**config.mk**
```make
export PLATFORM = asap7
export DESIGN_NAME = ball_motion_ctrl
export DESIGN_NICKNAME = d
export VERILOG_FILES = /design/src/rtl/ball_motion_ctrl.sv
export SDC_FILE = /design/constraint.sdc
export NUM_CORES = 1
export LEC_CHECK = 0
export ABC_AREA = 1
export BUFFER_PORTS_ARGS = -buffer_cell BUFx4_ASAP7_75t_R
export CAP_MARGIN = 30
export CORE_MARGIN = 1
export CORE_UTILIZATION = 25
export CORNER = TC
export CTS_BUF_LIST = BUFx4_ASAP7_75t_R BUFx8_ASAP7_75t_R BUFx16f_ASAP7_75t_R
export CTS_CLUSTER_DIAMETER = 10
export CTS_CLUSTER_SIZE = 28
export DETAILED_ROUTE_END_ITERATION = 6
export PLACE_DENSITY = 0.49
export SETUP_SLACK_MARGIN = 50.0
export SYNTH_ARGS = -nofsm -noshare
export SYNTH_HDL_FRONTEND = slang
export SYNTH_SLANG_ARGS = --single-unit
```
**constraint.sdc**
```tcl
# times in ps, capacitances in fF
create_clock -name CLK -period 410 [get_ports CLK]
set_clock_uncertainty 10 [all_clocks]
set_input_delay 41 -clock CLK [delete_from_list [all_inputs] [get_ports CLK]]
set_output_delay 41 -clock CLK [all_outputs]
set_load 5 [all_outputs]
```
**src/rtl/ball_motion_ctrl.sv**
```systemverilog
// ---------------------------------------------------------------------------
// ball_motion_ctrl
//
// Per-frame motion sequencer for the bouncing-ball display pipeline. On the
// first line of vertical blanking (HCOORD==0, VCOORD==V_ACTIVE) it steps the
// ball one frame: CALC_X and CALC_Y compute the new position and direction
// (with wall reflection) into shadow registers, and COMMIT copies them to the
// outputs in a single edge, so XPos/YPos never move during the active picture.
// Speed-load requests from game control are honoured only at COMMIT.
//
// Ports
//   CLK               system/pixel clock, rising edge
//   RST               synchronous active-high reset
//   EN                motion enable; a low EN suppresses the frame trigger
//   HCOORD, VCOORD    scan counters from the VGA timing generator
//   CFG_REQ           speed-load request, held until CFG_ACK
//   CFG_XSPD/YSPD     requested speed magnitudes
//   XPos, YPos        committed ball top-left coordinate
//   XSpeed, YSpeed    committed speed magnitudes
//   XDir, YDir        1 = right/down, 0 = left/up
//   BUSY              high while an update is in progress
//   FRAME_TICK        one-cycle pulse on the cycle after commit
//   CFG_ACK           one-cycle pulse when new speeds were loaded
//   BOUNCES           saturating wall-reflection count
// ---------------------------------------------------------------------------
module ball_motion_ctrl #(
  parameter int H_ACTIVE   = 640,
  parameter int V_ACTIVE   = 480,
  parameter int BALL_SIZE  = 16,
  parameter int X_INIT     = 312,
  parameter int Y_INIT     = 232,
  parameter int SPEED_INIT = 2
) (
  input  logic       CLK,
  input  logic       RST,
  input  logic       EN,
  input  logic [9:0] HCOORD,
  input  logic [9:0] VCOORD,
  input  logic       CFG_REQ,
  input  logic [5:0] CFG_XSPD,
  input  logic [5:0] CFG_YSPD,
  output logic [9:0] XPos,
  output logic [9:0] YPos,
  output logic [5:0] XSpeed,
  output logic [5:0] YSpeed,
  output logic       XDir,
  output logic       YDir,
  output logic       BUSY,
  output logic       FRAME_TICK,
  output logic       CFG_ACK,
  output logic [7:0] BOUNCES
);

  localparam logic [1:0] IDLE   = 2'd0;
  localparam logic [1:0] CALC_X = 2'd1;
  localparam logic [1:0] CALC_Y = 2'd2;
  localparam logic [1:0] COMMIT = 2'd3;

  localparam logic [9:0] X_MAX  = 10'(H_ACTIVE - BALL_SIZE);
  localparam logic [9:0] Y_MAX  = 10'(V_ACTIVE - BALL_SIZE);
  localparam logic [9:0] V_LINE = 10'(V_ACTIVE);

  // Result of stepping one axis by one frame.
  typedef struct packed {
    logic [9:0] pos;
    logic       dir;
    logic       bounce;
  } axis_step_t;

  // One-axis move with reflection. The sum is formed in 11 bits so a ball
  // near the far wall cannot wrap past 1023 and miss the comparison. A zero
  // speed never reflects, even when the ball already touches a wall.
  function automatic axis_step_t axis_step(input logic [9:0] pos,
                                           input logic [5:0] spd,
                                           input logic       dir,
                                           input logic [9:0] lim);
    logic [10:0] sum;
    axis_step_t  r;
    sum      = {1'b0, pos} + {5'b0, spd};
    r.pos    = pos;
    r.dir    = dir;
    r.bounce = 1'b0;
    if (spd != 6'd0) begin
      if (dir) begin
        if (sum >= {1'b0, lim}) r = '{pos: lim, dir: 1'b0, bounce: 1'b1};
        else                    r.pos = sum[9:0];
      end else begin
        if (pos <= {4'b0, spd}) r = '{pos: 10'd0, dir: 1'b1, bounce: 1'b1};
        else                    r.pos = pos - {4'b0, spd};
      end
    end
    return r;
  endfunction

  logic [1:0] state;
  axis_step_t x_step;   // shadow result of CALC_X
  axis_step_t y_step;   // shadow result of CALC_Y
  logic [8:0] bounce_sum;
  logic [7:0] bounces_next;

  // A corner hit adds two in one frame; the ninth bit catches overflow.
  always_comb begin
    bounce_sum   = {1'b0, BOUNCES} + {8'b0, x_step.bounce} + {8'b0, y_step.bounce};
    bounces_next = bounce_sum[8] ? 8'hFF : bounce_sum[7:0];
  end

  assign BUSY = (state != IDLE);

  // NOTE: state registers use non-blocking assignments so every register in
  // this block samples the pre-edge values; blocking here would let CALC_X
  // results leak into the same edge's COMMIT logic in simulation.
  always_ff @(posedge CLK) begin
    if (RST) begin
      state      <= IDLE;
      x_step     <= '0;
      y_step     <= '0;
      XPos       <= 10'(X_INIT);
      YPos       <= 10'(Y_INIT);
      XSpeed     <= 6'(SPEED_INIT);
      YSpeed     <= 6'(SPEED_INIT);
      XDir       <= 1'b1;
      YDir       <= 1'b1;
      FRAME_TICK <= 1'b0;
      CFG_ACK    <= 1'b0;
      BOUNCES    <= 8'd0;
    end else begin
      FRAME_TICK <= 1'b0;
      CFG_ACK    <= 1'b0;
      case (state)
        IDLE: begin
          if (EN && (HCOORD == 10'd0) && (VCOORD == V_LINE)) state <= CALC_X;
        end
        CALC_X: begin
          x_step <= axis_step(XPos, XSpeed, XDir, X_MAX);
          state  <= CALC_Y;
        end
        CALC_Y: begin
          y_step <= axis_step(YPos, YSpeed, YDir, Y_MAX);
          state  <= COMMIT;
        end
        COMMIT: begin
          XPos       <= x_step.pos;
          YPos       <= y_step.pos;
          XDir       <= x_step.dir;
          YDir       <= y_step.dir;
          BOUNCES    <= bounces_next;
          FRAME_TICK <= 1'b1;
          // New speeds take effect on the next frame's calculation only.
          if (CFG_REQ) begin
            XSpeed  <= CFG_XSPD;
            YSpeed  <= CFG_YSPD;
            CFG_ACK <= 1'b1;
          end
          state <= IDLE;
        end
        default: state <= IDLE;
      endcase
    end
  end

endmodule

```
**asap7_excerpts/config.mk**
```make
# Some lines of asap7/config.mk
# A value set with ?= is a default, which the design's own settings replace.
export DONT_USE_CELLS          = *x1p*_ASAP7* *xp*_ASAP7*
export DONT_USE_CELLS          += SDF* ICG*
export PLACE_DENSITY ?= 0.60
export MIN_ROUTING_LAYER       ?= M2
export MIN_CLK_ROUTING_LAYER   ?= M4
export MAX_ROUTING_LAYER       ?= M7
```
**asap7_excerpts/tech.lef**
```lef
# Some lines of asap7/lef/asap7_tech_1x_201209.lef
LAYER M2
  TYPE ROUTING ;
  DIRECTION HORIZONTAL ;
  WIDTH 0.018 ;
  PITCH 0.045 0.036 ;
END M2
LAYER M3
  TYPE ROUTING ;
  DIRECTION VERTICAL ;
  PITCH 0.036 ;
  WIDTH 0.018 ;
END M3
LAYER M4
  TYPE ROUTING ;
  DIRECTION HORIZONTAL ;
  PITCH 0.048 ;
  WIDTH 0.024 ;
END M4
LAYER M5
  TYPE ROUTING ;
  DIRECTION VERTICAL ;
  PITCH 0.048 ;
  WIDTH 0.024 ;
END M5
LAYER M6
  TYPE ROUTING ;
  DIRECTION HORIZONTAL ;
  PITCH 0.064 ;
  WIDTH 0.032 ;
END M6
LAYER M7
  TYPE ROUTING ;
  DIRECTION VERTICAL ;
  PITCH 0.064 ;
  WIDTH 0.032 ;
  TYPE ROUTING ;
  DIRECTION VERTICAL ;
END M7
# Some lines of asap7/lef/asap7sc7p5t_28_R_1x_220121a.lef
SITE asap7sc7p5t
  CLASS CORE ;
  SIZE 0.054 BY 0.270 ;
END asap7sc7p5t
```
**asap7_excerpts/setRC.tcl**
```tcl
# Some lines of asap7/setRC.tcl
# Resistance in kohm and capacitance in fF, per um of wire. Final timing uses extracted values instead.
set_layer_rc -layer M2 -resistance 4.62311E-02 -capacitance 1.84542E-01
set_layer_rc -layer M3 -resistance 3.63251E-02 -capacitance 1.53955E-01
set_layer_rc -layer M4 -resistance 2.03083E-02 -capacitance 1.89434E-01
set_layer_rc -layer M5 -resistance 1.93005E-02 -capacitance 1.71593E-01
set_layer_rc -layer M6 -resistance 1.18619E-02 -capacitance 1.76146E-01
set_layer_rc -layer M7 -resistance 1.25311E-02 -capacitance 1.47030E-01
set_wire_rc -signal -resistance 3.23151E-02 -capacitance 1.73323E-01
set_wire_rc -clock -resistance 5.13971E-02 -capacitance 1.44549E-01
```
**asap7_excerpts/cells.lib**
```liberty
/* An excerpt, not the whole library; the values are those that the flow read. Cells: for some kinds
   of gate, the type with the most instances after synthesis (run 1). Some cells of the worst setup
   path after layout (run 1) are included. Delay tables are given for some arcs of that path. All
   files have the units and conditions of the first. Other cells, attributes and tables are omitted.
   */
/* asap7/lib/NLDM/asap7sc7p5t_AO_RVT_TT_nldm_211120.lib.gz */
library (asap7sc7p5t_AO_RVT_TT_nldm_211120) {
  delay_model : table_lookup;
  capacitive_load_unit (1,ff);
  leakage_power_unit : "1pW";
  time_unit : "1ps";
  voltage_unit : "1V";
  nom_temperature : 25;
  nom_voltage : 0.7;
  operating_conditions (PVT_0P7V_25C) {
    process : 1;
    temperature : 25;
    voltage : 0.7;
  }
  lu_table_template (delay_template_7x7_x1) {
    variable_1 : input_net_transition;
    variable_2 : total_output_net_capacitance;
  }
  cell (AO21x1_ASAP7_75t_R) {
    area : 0.08748;
    leakage_power () {
      value : 121.333;
    }
    pin (Y) {
      direction : output;
      function : "(A1 * A2) + (B)";
    }
    pin (A1) {
      direction : input;
      capacitance : 0.556025;
      rise_capacitance : 0.556025;
      fall_capacitance : 0.547479;
    }
    pin (A2) {
      direction : input;
      capacitance : 0.57002;
      rise_capacitance : 0.57002;
      fall_capacitance : 0.56961;
    }
    pin (B) {
      direction : input;
      capacitance : 0.570737;
      rise_capacitance : 0.56451;
      fall_capacitance : 0.570737;
    }
  }
  cell (AOI21x1_ASAP7_75t_R) {
    area : 0.11664;
    pin (Y) {
      direction : output;
      function : "(!A1 * !B) + (!A2 * !B)";
      timing () {
        related_pin : "A2";
        timing_sense : negative_unate;
        timing_type : combinational;
        cell_rise (delay_template_7x7_x1) {
          index_1 ("5, 10, 20, 40, 80, 160, 320");
          index_2 ("0.36, 0.72, 1.44, 2.88, 5.76, 11.52, 23.04");
          values ( \
            "8.81627, 10.2534, 13.0825, 18.6841, 29.846, 52.1161, 96.6249", \
            "10.205, 11.6247, 14.4887, 20.0967, 31.2791, 53.5571, 98.0454", \
            "12.4691, 14.1163, 17.1697, 22.8172, 33.9947, 56.2696, 100.784", \
            "15.6743, 17.6764, 21.3561, 27.8388, 39.3208, 61.6117, 106.311", \
            "20.0445, 22.7222, 27.3163, 35.4464, 48.9634, 72.4076, 117.14", \
            "26.1347, 29.6034, 35.6474, 46.218, 63.007, 91.2883, 138.723", \
            "35.3782, 39.8761, 47.9934, 61.3944, 83.2175, 118.549, 175.997" \
          );
        }
      }
    }
    pin (A1) {
      direction : input;
      capacitance : 1.11252;
      rise_capacitance : 1.09883;
      fall_capacitance : 1.11252;
    }
    pin (A2) {
      direction : input;
      capacitance : 0.963289;
      rise_capacitance : 0.963289;
      fall_capacitance : 0.962465;
    }
    pin (B) {
      direction : input;
      capacitance : 1.13437;
      rise_capacitance : 1.13437;
      fall_capacitance : 1.1324;
    }
  }
}
/* asap7/lib/NLDM/asap7sc7p5t_INVBUF_RVT_TT_nldm_220122.lib.gz */
library (asap7sc7p5t_INVBUF_RVT_TT_nldm_211120) {
  cell (INVx1_ASAP7_75t_R) {
    area : 0.04374;
    leakage_power () {
      value : 51.1588;
    }
    pin (Y) {
      direction : output;
      function : "!A";
    }
    pin (A) {
      direction : input;
      capacitance : 0.619928;
      rise_capacitance : 0.619928;
      fall_capacitance : 0.619647;
    }
  }
}
/* asap7/lib/NLDM/asap7sc7p5t_OA_RVT_TT_nldm_211120.lib.gz */
library (asap7sc7p5t_OA_RVT_TT_nldm_211120) {
  lu_table_template (delay_template_7x7_x1) {
    variable_1 : input_net_transition;
    variable_2 : total_output_net_capacitance;
  }
  cell (OA21x2_ASAP7_75t_R) {
    area : 0.10206;
    leakage_power () {
      value : 177.822;
    }
    pin (Y) {
      direction : output;
      function : "(A1 * B) + (A2 * B)";
    }
    pin (A1) {
      direction : input;
      capacitance : 0.554684;
      rise_capacitance : 0.547145;
      fall_capacitance : 0.554684;
    }
    pin (A2) {
      direction : input;
      capacitance : 0.584891;
      rise_capacitance : 0.583924;
      fall_capacitance : 0.584891;
    }
    pin (B) {
      direction : input;
      capacitance : 0.572654;
      rise_capacitance : 0.572654;
      fall_capacitance : 0.565111;
    }
  }
  cell (OAI21x1_ASAP7_75t_R) {
    area : 0.11664;
    pin (Y) {
      direction : output;
      function : "(!A1 * !A2) + (!B)";
      timing () {
        related_pin : "A1";
        timing_sense : negative_unate;
        timing_type : combinational;
        cell_fall (delay_template_7x7_x1) {
          index_1 ("5, 10, 20, 40, 80, 160, 320");
          index_2 ("0.72, 1.44, 2.88, 5.76, 11.52, 23.04, 46.08");
          values ( \
            "7.64595, 9.78613, 13.9435, 22.1568, 38.5133, 71.1851, 136.515", \
            "8.78214, 10.9496, 15.1471, 23.3949, 39.765, 72.4456, 137.773", \
            "10.4612, 12.9974, 17.48, 25.8351, 42.2298, 74.9463, 140.161", \
            "12.9795, 16.0822, 21.3603, 30.4874, 47.0291, 79.747, 144.937", \
            "16.2554, 20.3794, 27.0943, 38.0057, 56.4349, 89.3578, 154.443", \
            "20.0422, 25.7636, 34.7543, 49.0812, 71.4362, 107.899, 173.718", \
            "24.0582, 31.8729, 44.2144, 63.6931, 92.9993, 138.167, 212.049" \
          );
        }
      }
    }
    pin (A1) {
      direction : input;
      capacitance : 1.1124;
      rise_capacitance : 1.1124;
      fall_capacitance : 1.09705;
    }
    pin (A2) {
      direction : input;
      capacitance : 0.952497;
      rise_capacitance : 0.952497;
      fall_capacitance : 0.952422;
    }
    pin (B) {
      direction : input;
      capacitance : 1.25069;
      rise_capacitance : 1.24855;
      fall_capacitance : 1.25069;
    }
  }
}
/* asap7/lib/NLDM/asap7sc7p5t_SEQ_RVT_TT_nldm_220123.lib */
library (asap7sc7p5t_SEQ_RVT_TT_nldm_220123) {
  cell (DFFHQNx1_ASAP7_75t_R) {
    area : 0.2916;
    leakage_power () {
      value : 229.737;
    }
    pin (QN) {
      direction : output;
      function : "IQN";
    }
    pin (CLK) {
      direction : input;
      capacitance : 0.474736;
      rise_capacitance : 0.474467;
      fall_capacitance : 0.474736;
    }
    pin (D) {
      direction : input;
      capacitance : 0.558822;
      rise_capacitance : 0.558822;
      fall_capacitance : 0.555706;
    }
    ff (IQN,IQNN) {
      clocked_on : "CLK";
      next_state : "!D";
    }
  }
}
/* asap7/lib/NLDM/asap7sc7p5t_SIMPLE_RVT_TT_nldm_211120.lib.gz */
library (asap7sc7p5t_SIMPLE_RVT_TT_nldm_211120) {
  lu_table_template (delay_template_7x7_x1) {
    variable_1 : input_net_transition;
    variable_2 : total_output_net_capacitance;
  }
  cell (NOR2x1_ASAP7_75t_R) {
    area : 0.08748;
    leakage_power () {
      value : 82.0628;
    }
    pin (Y) {
      direction : output;
      function : "(!A * !B)";
    }
    pin (A) {
      direction : input;
      capacitance : 1.00136;
      rise_capacitance : 0.963743;
      fall_capacitance : 1.00136;
    }
    pin (B) {
      direction : input;
      capacitance : 1.01718;
      rise_capacitance : 1.01718;
      fall_capacitance : 1.01471;
    }
  }
  cell (NOR3x1_ASAP7_75t_R) {
    area : 0.16038;
    pin (Y) {
      direction : output;
      function : "(!A * !B * !C)";
      timing () {
        related_pin : "C";
        timing_sense : negative_unate;
        timing_type : combinational;
        cell_rise (delay_template_7x7_x1) {
          index_1 ("5, 10, 20, 40, 80, 160, 320");
          index_2 ("0.72, 1.44, 2.88, 5.76, 11.52, 23.04, 46.08");
          values ( \
            "12.0321, 14.9202, 20.6412, 31.9826, 54.6445, 99.9219, 190.471", \
            "13.4877, 16.3987, 22.1315, 33.496, 56.1816, 101.453, 191.986", \
            "15.7965, 18.8082, 24.5645, 35.9626, 58.6517, 103.944, 194.475", \
            "18.843, 22.2497, 28.55, 40.202, 62.868, 108.166, 198.748", \
            "22.5935, 26.7052, 34.0624, 47.1156, 70.664, 116.181, 206.668", \
            "26.2197, 31.7425, 41.047, 56.7004, 83.5172, 131.497, 222.119", \
            "27.927, 35.6728, 48.6768, 69.0319, 101.833, 156.705, 252.685" \
          );
        }
      }
    }
    pin (A) {
      direction : input;
      capacitance : 1.31584;
      rise_capacitance : 1.31584;
      fall_capacitance : 1.31276;
    }
    pin (B) {
      direction : input;
      capacitance : 1.27821;
      rise_capacitance : 1.22697;
      fall_capacitance : 1.27821;
    }
    pin (C) {
      direction : input;
      capacitance : 1.2352;
      rise_capacitance : 1.17855;
      fall_capacitance : 1.2352;
    }
  }
}
```
# The excerpt's cells in the synthesized netlist (run 1)
# synth_cells_by_type
cell	count	area_um2
INVx1	80	3.499
DFFHQNx1	70	20.412
OA21x2	48	4.899
OAI21x1	45	5.249
AO21x1	44	3.849
AOI21x1	42	4.899
NOR2x1	37	3.237
NOR3x1	11	1.764
other types (29)	195	22.453
all cells	572	70.261

# Cell delays on the worst setup path of the routed design (run 1)
# With extracted wires. A load is pins plus wire; the timer also models wire resistance, so a delay can differ from the table's value at that load.
# layout_launch
path_kind	reg-to-reg
launch_clock_arrival_ps	63.7
# layout_path_arcs
cell	pins	edges	wire_delay_in_ps	in_slew_ps	load_cap_fF	cell_delay_ps	t_out_ps
DFFHQNx1	CLK -> QN	rise -> rise	0.0	22.5	2.03	60.6	124.4
NOR2x1	B -> Y	rise -> fall	0.2	30.2	2.96	23.3	147.8
FAx1	B -> CON	fall -> rise	0.3	28.4	1.57	34.7	182.7
INVx1	A -> Y	rise -> fall	0.1	47.7	0.97	15.7	198.6
NAND2x1	A -> Y	fall -> rise	0.0	17.3	1.03	16.0	214.6
AOI21x1	A2 -> Y	rise -> fall	0.0	17.1	2.10	14.6	229.3
AOI21x1	A2 -> Y	fall -> rise	0.2	21.0	3.36	24.7	254.2
BUFx3	A -> Y	rise -> rise	0.5	37.1	1.19	24.4	279.2
OAI21x1	A2 -> Y	rise -> fall	0.2	9.0	2.58	14.2	293.5
NAND3x1	A -> Y	fall -> rise	0.2	32.8	1.21	20.5	314.3
OAI21x1	A2 -> Y	rise -> fall	0.1	27.6	2.18	17.1	331.5
BUFx3	A -> Y	fall -> fall	0.3	21.2	6.73	29.0	360.7
NOR3x1	C -> Y	fall -> rise	1.2	21.1	1.17	17.8	379.8
OAI21x1	A1 -> Y	rise -> fall	0.1	22.0	1.27	12.7	392.5
AOI21x1	A1 -> Y	fall -> rise	0.1	16.4	0.70	12.3	404.9
# layout_path_end
arrival_time_ps	405.0
t_required_ps	449.9
slack_ps	45.0

==> results of run 1 <==
-- flip-flops by register name (all words and copies together) (netlist names) --
| signal | flops |
|---|---|
| x_step | 12 |
| y_step | 12 |
| XPos | 10 |
| YPos | 10 |
| BOUNCES | 8 |
| XSpeed | 6 |
| YSpeed | 6 |
| state | 2 |
| CFG_ACK | 1 |
| FRAME_TICK | 1 |
| XDir | 1 |
| YDir | 1 |
-- layout make-up --
cell class,count,area [µm²]
fill,1304,186
inverter,86,4.10
multi-input combinational,386,44.3
timing repair buffer,151,14.4
sequential,70,20.5
clock inverter,1,0.0729
tap,122,3.56
clock buffer,14,1.50
-- metrics by stage --
stage	power [mW]	cell area [µm²]	utilization [%]
after floorplan	0.215	70.6	-
after global placement	0.224	81.3	29.6
after detailed placement	0.224	81.3	29.6
after CTS	0.357	87.4	31.8
after global routing	0.364	88.4	32.2
final	0.354	88.4	32.2
-- cell families after synthesis --
logic type / Yosys count / synth area share [%]
AOI/OAI and AO/OA: 206 / 32.3
and+or+nand+nor: 135 / 18.8
buffers and inverters: 116 / 9.17
DFF: 70 / 29.1
xor gates and xnor gates: 35 / 8.11
adders and majority gates: 10 / 2.59
-- power breakdown --
group,internal [mW],switching (mW)
Combinational,0.00990,0.00674
Sequential,0.201,0.00000121
Clock,0.0656,0.0712
Total,0.276,0.0779
-- worst min-delay path, stage by stage --
cell and delay [ps]:
BUFx4_ASAP7_75t_R 22, AO21x1_ASAP7_75t_R 19, AO21x1_ASAP7_75t_R 17
-- per-layer routing --
metal	GRT usage [%]	vias to the layer above	part of all wire [%]
M2	12.8	2924	40
M3	12.6	214	51
M7	0	-	0
M5	1.51	0	3.5
M4	2.05	74	5.8
M1	-	2130	-
M6	0	0	0
-- what timing repair did --
action	4_1_cts	5_1_grt
endpoints found under the setup margin	22	21
endpoints found under the hold margin	11	0
pin swaps	30	19
resized for setup	11	5
hold buffers	11	0
setup buffers	36	6
-- how the worst max path moves through the flow --
stage / end / slack (ps) / depth (start not counted) / start
2_1_floorplan: y_step[2]$_SDFFE_PP0P_ / 12 / 16 / YSpeed[1]$_SDFFE_PP1P_
3_3_place_gp: x_step[3]$_SDFFE_PP0P_ / 22 / 11 / XSpeed[0]$_SDFFE_PP0P_
3_5_place_dp: y_step[2]$_SDFFE_PP0P_ / 18 / 16 / YSpeed[0]$_SDFFE_PP0P_
4_1_cts: y_step[4]$_SDFFE_PP0P_ / 46 / 13 / YSpeed[0]$_SDFFE_PP0P_
5_1_grt: y_step[4]$_SDFFE_PP0P_ / 30 / 14 / YPos[0]$_SDFFE_PP0P_
6_report: y_step[4]$_SDFFE_PP0P_ / 45 / 14 / YPos[0]$_SDFFE_PP0P_
-- cell usage in the layout, fill, tap and decap left out, types with 5 or more instances in the layout --
master	synthesis	routed
BUFx4_ASAP7_75t_R	1	93
INVx1_ASAP7_75t_R	80	71
DFFHQNx1_ASAP7_75t_R	70	67
BUFx3_ASAP7_75t_R	2	56
OA21x2_ASAP7_75t_R	48	48
OAI21x1_ASAP7_75t_R	45	45
AO21x1_ASAP7_75t_R	44	42
AOI21x1_ASAP7_75t_R	42	42
NOR2x1_ASAP7_75t_R	37	36
NAND2x1_ASAP7_75t_R	36	31
XOR2x2_ASAP7_75t_R	27	27
AND2x2_ASAP7_75t_R	17	17
AND3x1_ASAP7_75t_R	13	13
AO22x1_ASAP7_75t_R	12	12
AOI22x1_ASAP7_75t_R	11	11
BUFx2_ASAP7_75t_R	22	11
INVx2_ASAP7_75t_R	5	9
NOR3x1_ASAP7_75t_R	11	7
FAx1_ASAP7_75t_R	7	7
INVx3_ASAP7_75t_R	1	5
NOR2x2_ASAP7_75t_R	4	5
NAND2x2_ASAP7_75t_R	0	5
OR3x1_ASAP7_75t_R	5	5
==> summary by stage, run 1 <==
Floorplanning
The region available for standard cell placement spans 275 µm². The vertical die dimension is 18.8 µm. The placement row count is 61. The initial utilization of the core area, before any placement, comes to about a quarter.

The chip width is 18.8 µm. The number of placed I/O pins is 81. The floorplan step defined a die boundary enclosing 352 µm².

STA
Hold is met by 6.27 ps. The number of pins with negative max-slew slack in the final report is 0. Derived from the worst setup path, the maximum achievable clock frequency is 2740 MHz.

The total negative slack for setup checks is 0 ps. The number of hold violations in the final report is 0. Setup slack on the critical path of the routed design comes to 45.0 ps. Setup repair after global routing could not meet its margin everywhere. The worst path uses 89.0% of the clock period. The setup violation total in the final timing report is 0.

The worst pin sits at a relative slew slack of 49.8%. At the pin with the least slew margin, the transition time is 161 ps. The worst path in the final design needs a cycle of 365 ps, including I/O delays and setup.

Clocking
The buffer type at the clock tree root is BUFx4_ASAP7_75t_R. The clock-pin slew of the registers on the worst-case setup and hold paths is 23 ps. The number of H-tree branching levels is 3. In this run, CTS created clock tree buffers numbering 9. The longest clock path from root to sink contains 2 buffers. The tree built by TritonCTS fans out to 70 sinks. The clock network latency to the later pin of the worst-skew pair is 65 ps. The CTS tree is built.

Global routing
Entering global routing, the biggest net connects 29 pins. The number of global-route vias before repair is 5327. The overall global routing resource usage is 5.95%. The residual overflow from global routing is 0. The global-route wire length before repair is roughly 2600 µm.

Final layout
The antenna diode count is 0. The finished layout holds 830 standard cells, fillers aside. The area growth from synthesis to layout is 25.9%. The net count of the finished layout is 747. The share of layout cells above drive strength 1 is a little over two fifths.

Power
The static leakage power is ~100 nW. Dividing total power by cell area gives a power density of 4000 nW/µm². The worst supply voltage drop on vdd is 1.97 mV.

Synth
The largest area contributor in the synthesized netlist is DFFHQNx1_ASAP7_75t_R. By count the netlist is led by INVx1_ASAP7_75t_R (80), DFFHQNx1_ASAP7_75t_R (70), OA21x2_ASAP7_75t_R (48), OAI21x1_ASAP7_75t_R (45), AO21x1_ASAP7_75t_R (44). Synthesis produced a netlist whose cell count is 572.

The number of distinct library cells after synthesis is 37. For this run, the number of Yosys warnings is 1. In the post-synthesis netlist, the cell with the most instances is INVx1_ASAP7_75t_R. The share of the synthesized area in the top cell type is 29.1%.

After synthesis, the share of flip-flops with an asynchronous set or reset is 0%. The number of flip-flops and latches in the synthesized netlist is 70. The post-synth design cell area is 70.3 µm². Yosys attributes the largest share of cell area to DFFHQNx1_ASAP7_75t_R (29%), OAI21x1_ASAP7_75t_R (7.5%), AOI21x1_ASAP7_75t_R (7.0%), OA21x2_ASAP7_75t_R (7.0%), XOR2x2_ASAP7_75t_R (6.2%).

The sequential fraction of the synthesis area is 29.1%. A synthesized cell averages 0.123 µm². The post-synthesis net count is 615. The most used flip-flop cell after synthesis is DFFHQNx1_ASAP7_75t_R.

Critical path
The worst flop-to-flop path startpoint is YPos[0]$_SDFFE_PP0P_. The number of buffers and inverters on the critical path is 3. Data on the critical path is required at its endpoint by ~450 ps.

The critical path endpoint category is a flip-flop. The worst reg2reg path endpoint is y_step[4]$_SDFFE_PP0P_. For this run, the slowest stage of the critical path takes 61 ps. For the worst flop-to-flop path, the logic depth is 14. The worst register-to-register path has a setup slack of around 45 ps. The category of the most critical setup path is flip-flop to flip-flop. Data on the critical path arrives at its endpoint at 405 ps. The largest fanout of any net on the critical path is 5. The critical path goes through NOR2x1 -> FAx1 -> INVx1 -> NAND2x1 -> AOI21x1 -> AOI21x1 -> BUFx3 -> OAI21x1 -> NAND3x1 -> OAI21x1 -> BUFx3 -> NOR3x1 -> OAI21x1 -> AOI21x1. The largest delay contributor family on the critical path is compound AO/OA/AOI/OAI gates.

The worst setup path is launched from a flip-flop. The slowest stage of the critical path is the DFFHQNx1_ASAP7_75t_R cell.

Placed design
The final RePlAce weighted congestion is 0.558. During placement, the flow inserted port buffers numbering 80. Summed over all nets, the half-perimeter wirelength after detailed placement is 1290 µm.

OpenSTA, run right after detailed placement, puts the worst setup slack at ~18 ps. The number of placed instances, taps included is between 700 and 800.

Routing
The post-route M2 wirelength is around 680 µm. In the routed layout, each cell is associated on average with a via count of between 6 and 7. Dividing the detail-routed wire length by the instance count gives between 2 and 2.5 µm. In this run, the number of DRC markers left after iteration 0 of detailed routing was 81.

The detail route stage leaves a number of antenna-violating nets equal to 0. The final routed wirelength across all metal layers is between 1500 and 2000 µm. In the detailed route, the total length drawn on M4 is 99 µm. The total DRC errors in the routed layout is 0. The total number of vias is approximately 5300. The M3 routed wirelength is 865 µm. The number of iterations in the first detailed-routing pass is 3.

Hold path
The number of instances on the worst hold path is 3. The start point of the worst min-delay path is CFG_YSPD[1]. The class of the most critical hold timing path is primary input to flip-flop.

The sink of the worst hold path is YSpeed[1]$_SDFFE_PP1P_.

Flow run
Max-cap violations in this run came to 0.

Status
The run finished with clean final reports.
(Power assumes the default switching activity.)
==> run 2: changes to the inputs <==
--- a/config.mk
+++ b/config.mk
@@ -15,6 +15,7 @@
 export CTS_CLUSTER_DIAMETER = 10
 export CTS_CLUSTER_SIZE = 28
 export DETAILED_ROUTE_END_ITERATION = 6
+export MAX_ROUTING_LAYER = M5
 export PLACE_DENSITY = 0.49
 export SETUP_SLACK_MARGIN = 50.0
 export SYNTH_ARGS = -nofsm -noshare
==> summary by stage, run 2 (synthesized netlist as in run 1, its figures left out) <==
Critical path
The startpoint type of the worst setup path is a flip-flop. The critical path's largest stage delay is 74 ps. The critical path endpoint category is a flip-flop. The category of the most critical setup path is flip-flop to flip-flop. Walking the worst path, the cells encountered are NOR2x2 -> FAx1 -> INVx1 -> NAND3x1 -> AOI21x1 -> XOR2x1 -> NOR2x1 -> AOI21x1 -> BUFx6f -> NOR3x1 -> OAI21x1 -> AOI21x1. The kind of cell with the highest combined delay along the critical path is simple AND/OR/NAND/NOR gates. The critical path contains buffers and inverters numbering 2 combined.

STA puts the critical path data arrival time at 401 ps. Of all nets on the critical path, the largest fanout is 5. By instance count, the cell type seen most on the critical path is AOI21x1_ASAP7_75t_R. The standard cell with the maximum stage delay on the critical path is DFFHQNx1_ASAP7_75t_R.

The required arrival time at the worst endpoint is 450 ps.

STA
The number of pins with negative max-slew slack in the final report is 0. In the finished design, the share of the clock period the worst path needs comes to 88.0%. The maximum clock frequency is between 2000 and 3000 MHz.

Headroom to the max-slew limit came out at between 40% and 50%. After routing, the total negative slack on setup checks comes to 0 ps. The post-layout minimum cycle time is 361 ps. The number of hold violations in the final report came to 0.

For the pin with the worst max-slew slack, the measured transition is 161 ps. Setup repair after global routing could not meet its margin everywhere. Setup violations remaining at the end of the flow were counted as 0.

Routing
Using the TritonRoute via totals, the vias-per-cell ratio works out to 6.57. Detailed routing placed a total of 857 µm of wire on M3. The total number of vias is about 5500. The detailed router put a total of 684 µm of wire on M2. For this run, design rule violations remaining after detail routing come to 0. The wire length per cell after detailed routing is 2.04 µm. The starting DRC count in detailed routing is 67. Wires add up to between 1500 and 2000 µm. The detail route stage leaves a number of antenna-violating nets equal to 0. Before antenna repair, the detailed router went through 3 iterations. The total length of routed M4 wires is 106 µm.

Floorplanning
The vertical die dimension is about 19 µm. During I/O placement, the number of pins put on the boundary was 81. Row generation in the floorplan step produced between 60 and 70 rows. Once the floorplan was initialized, standard cells occupied 25.6% of the core.

The area of the die is 352 µm². In this run the standard cell core region covers roughly 270 µm². The die is 18.8 µm wide.

Final layout
The share of layout cells above drive strength 1 is 42.8%. The net count of the finished layout is 755. The utilization of the core after routing is between 30% and 40%.

The antenna diode count is 0. In the layout the commonest cells are BUFx4_ASAP7_75t_R (90), INVx1_ASAP7_75t_R (71), DFFHQNx1_ASAP7_75t_R (66). The most common library cell in the layout ignoring fill and taps is BUFx4_ASAP7_75t_R. The final design area excluding fillers is 88.9 µm². In the final layout, the registers with the most flip-flops are x_step x12, y_step x12. From synthesis to final layout, the design area changed by 26.5%.

Placed design
The count of buffers added on input and output ports is 80. In this run the cell area measured after placement is 81.3 µm². The final RePlAce weighted congestion is 0.593. The final HPWL from detailed placement is between 1000 and 1500 µm.

Global routing
The number of global-route vias before repair is ~5300. Global routing finished with a remaining overflow of 0. The overall global routing resource usage is 7.80%.

Entering global routing, the biggest net connects 29 pins. The global-route wire length before repair is roughly 2700 µm.

Clocking
The H-tree was split into 3 levels. The CTS tree is built. The CTS buffer count is 9. The tree is rooted in a BUFx4_ASAP7_75t_R. The largest buffer count on any clock path is 2.

After clock tree synthesis, the clock-pin slew on the worst setup and hold paths is 24 ps. The total number of clock tree sinks is 70. The clock network latency to the later pin of the worst-skew pair is 65 ps.

Power
Power spread over the standard cell area amounts to 3990 nW/µm². The design draws roughly 0.35 mW. The static leakage power is between 100 and 150 nW. IR analysis of the VDD net gives a maximum drop of ~1.9 mV.

Hold path
In this run the worst hold path is classified as primary input to flip-flop.

Flow run
The tool flagged a number of max-cap violations equal to 0.

Status
The run finished with clean final reports.
## run 2: cell types whose count changed in the layout (fill, tap and decap cells not counted), sizes merged
cell / previous run / this run
INV: 87 / 90
BUF: 165 / 171
## run 2: metrics by stage
step	worst slack, ps	hold slack [ps]	std cells
2_1_floorplan	12.1	38.0	572
3_3_place_gp	21.7	42.7	762
3_5_place_dp	20.1	42.9	762
4_1_cts	40.6	3.78	816
5_1_grt	31.6	1.47	839
6_report	49.2	6.25	839
## run 2: power by group
group	total, mW	internal (mW)	switching (mW)
clock network	0.137	0.0627	0.0746
registers	0.201	0.201	0.00000122
logic	0.0167	0.00990	0.00674
total	0.355	0.273	0.0814
## run 2: layout make-up
type / instances / area [µm²]
well taps: 122 / 3.56
clock inverters: 4 / 0.248
multi-input cells: 386 / 44.0
flip-flops and latches: 70 / 20.5
fillers: 1304 / 186
clock buffers: 12 / 1.37
inverters: 86 / 4.10
repair buffers: 159 / 15.1
## run 2: layer usage
metal / GRT usage (%) / share of wire [%] / vias to the layer above
M5: 1.64 / 3.6 / 0
M1: - / - / 2148
M4: 1.79 / 6.2 / 71
M3: 12.3 / 50 / 239
M2: 13.3 / 40 / 3053
M6: - / 0 / 0
M7: - / 0 / -
## run 2: worst reg2reg max path, stage by stage (launching register included)
cell,delay [ps]
DFFHQNx1_ASAP7_75t_R,74
NOR2x2_ASAP7_75t_R,22
FAx1_ASAP7_75t_R,32
INVx1_ASAP7_75t_R,22
NAND3x1_ASAP7_75t_R,28
AOI21x1_ASAP7_75t_R,21
XOR2x1_ASAP7_75t_R,32
NOR2x1_ASAP7_75t_R,14
AOI21x1_ASAP7_75t_R,20
BUFx6f_ASAP7_75t_R,30
NOR3x1_ASAP7_75t_R,15
OAI21x1_ASAP7_75t_R,12
AOI21x1_ASAP7_75t_R,13
## run 2: final timing paths
check                           cells past startpoint  slack, ps                endpoint                   start
worst max register to register                     12         49  x_step[4]$_SDFFE_PP0P_  XSpeed[0]$_SDFFE_PP0P_
worst min register to register                      1         41    XPos[3]$_SDFFE_PP1P_  x_step[5]$_SDFFE_PP0P_
worst min-delay path                                3          6  YSpeed[1]$_SDFFE_PP1P_             CFG_YSPD[1]
worst max-delay path                               12         49  x_step[4]$_SDFFE_PP0P_  XSpeed[0]$_SDFFE_PP0P_
## run 2: what timing repair did
action | CTS | global route
endpoints found under the hold margin | 11 | 0
setup endpoints to repair | 22 | 22
hold buffers | 11 | 0
setup buffers | 27 | 23
gates cloned | 0 | 0
pin swaps | 29 | 33
gates resized for setup | 11 | 4
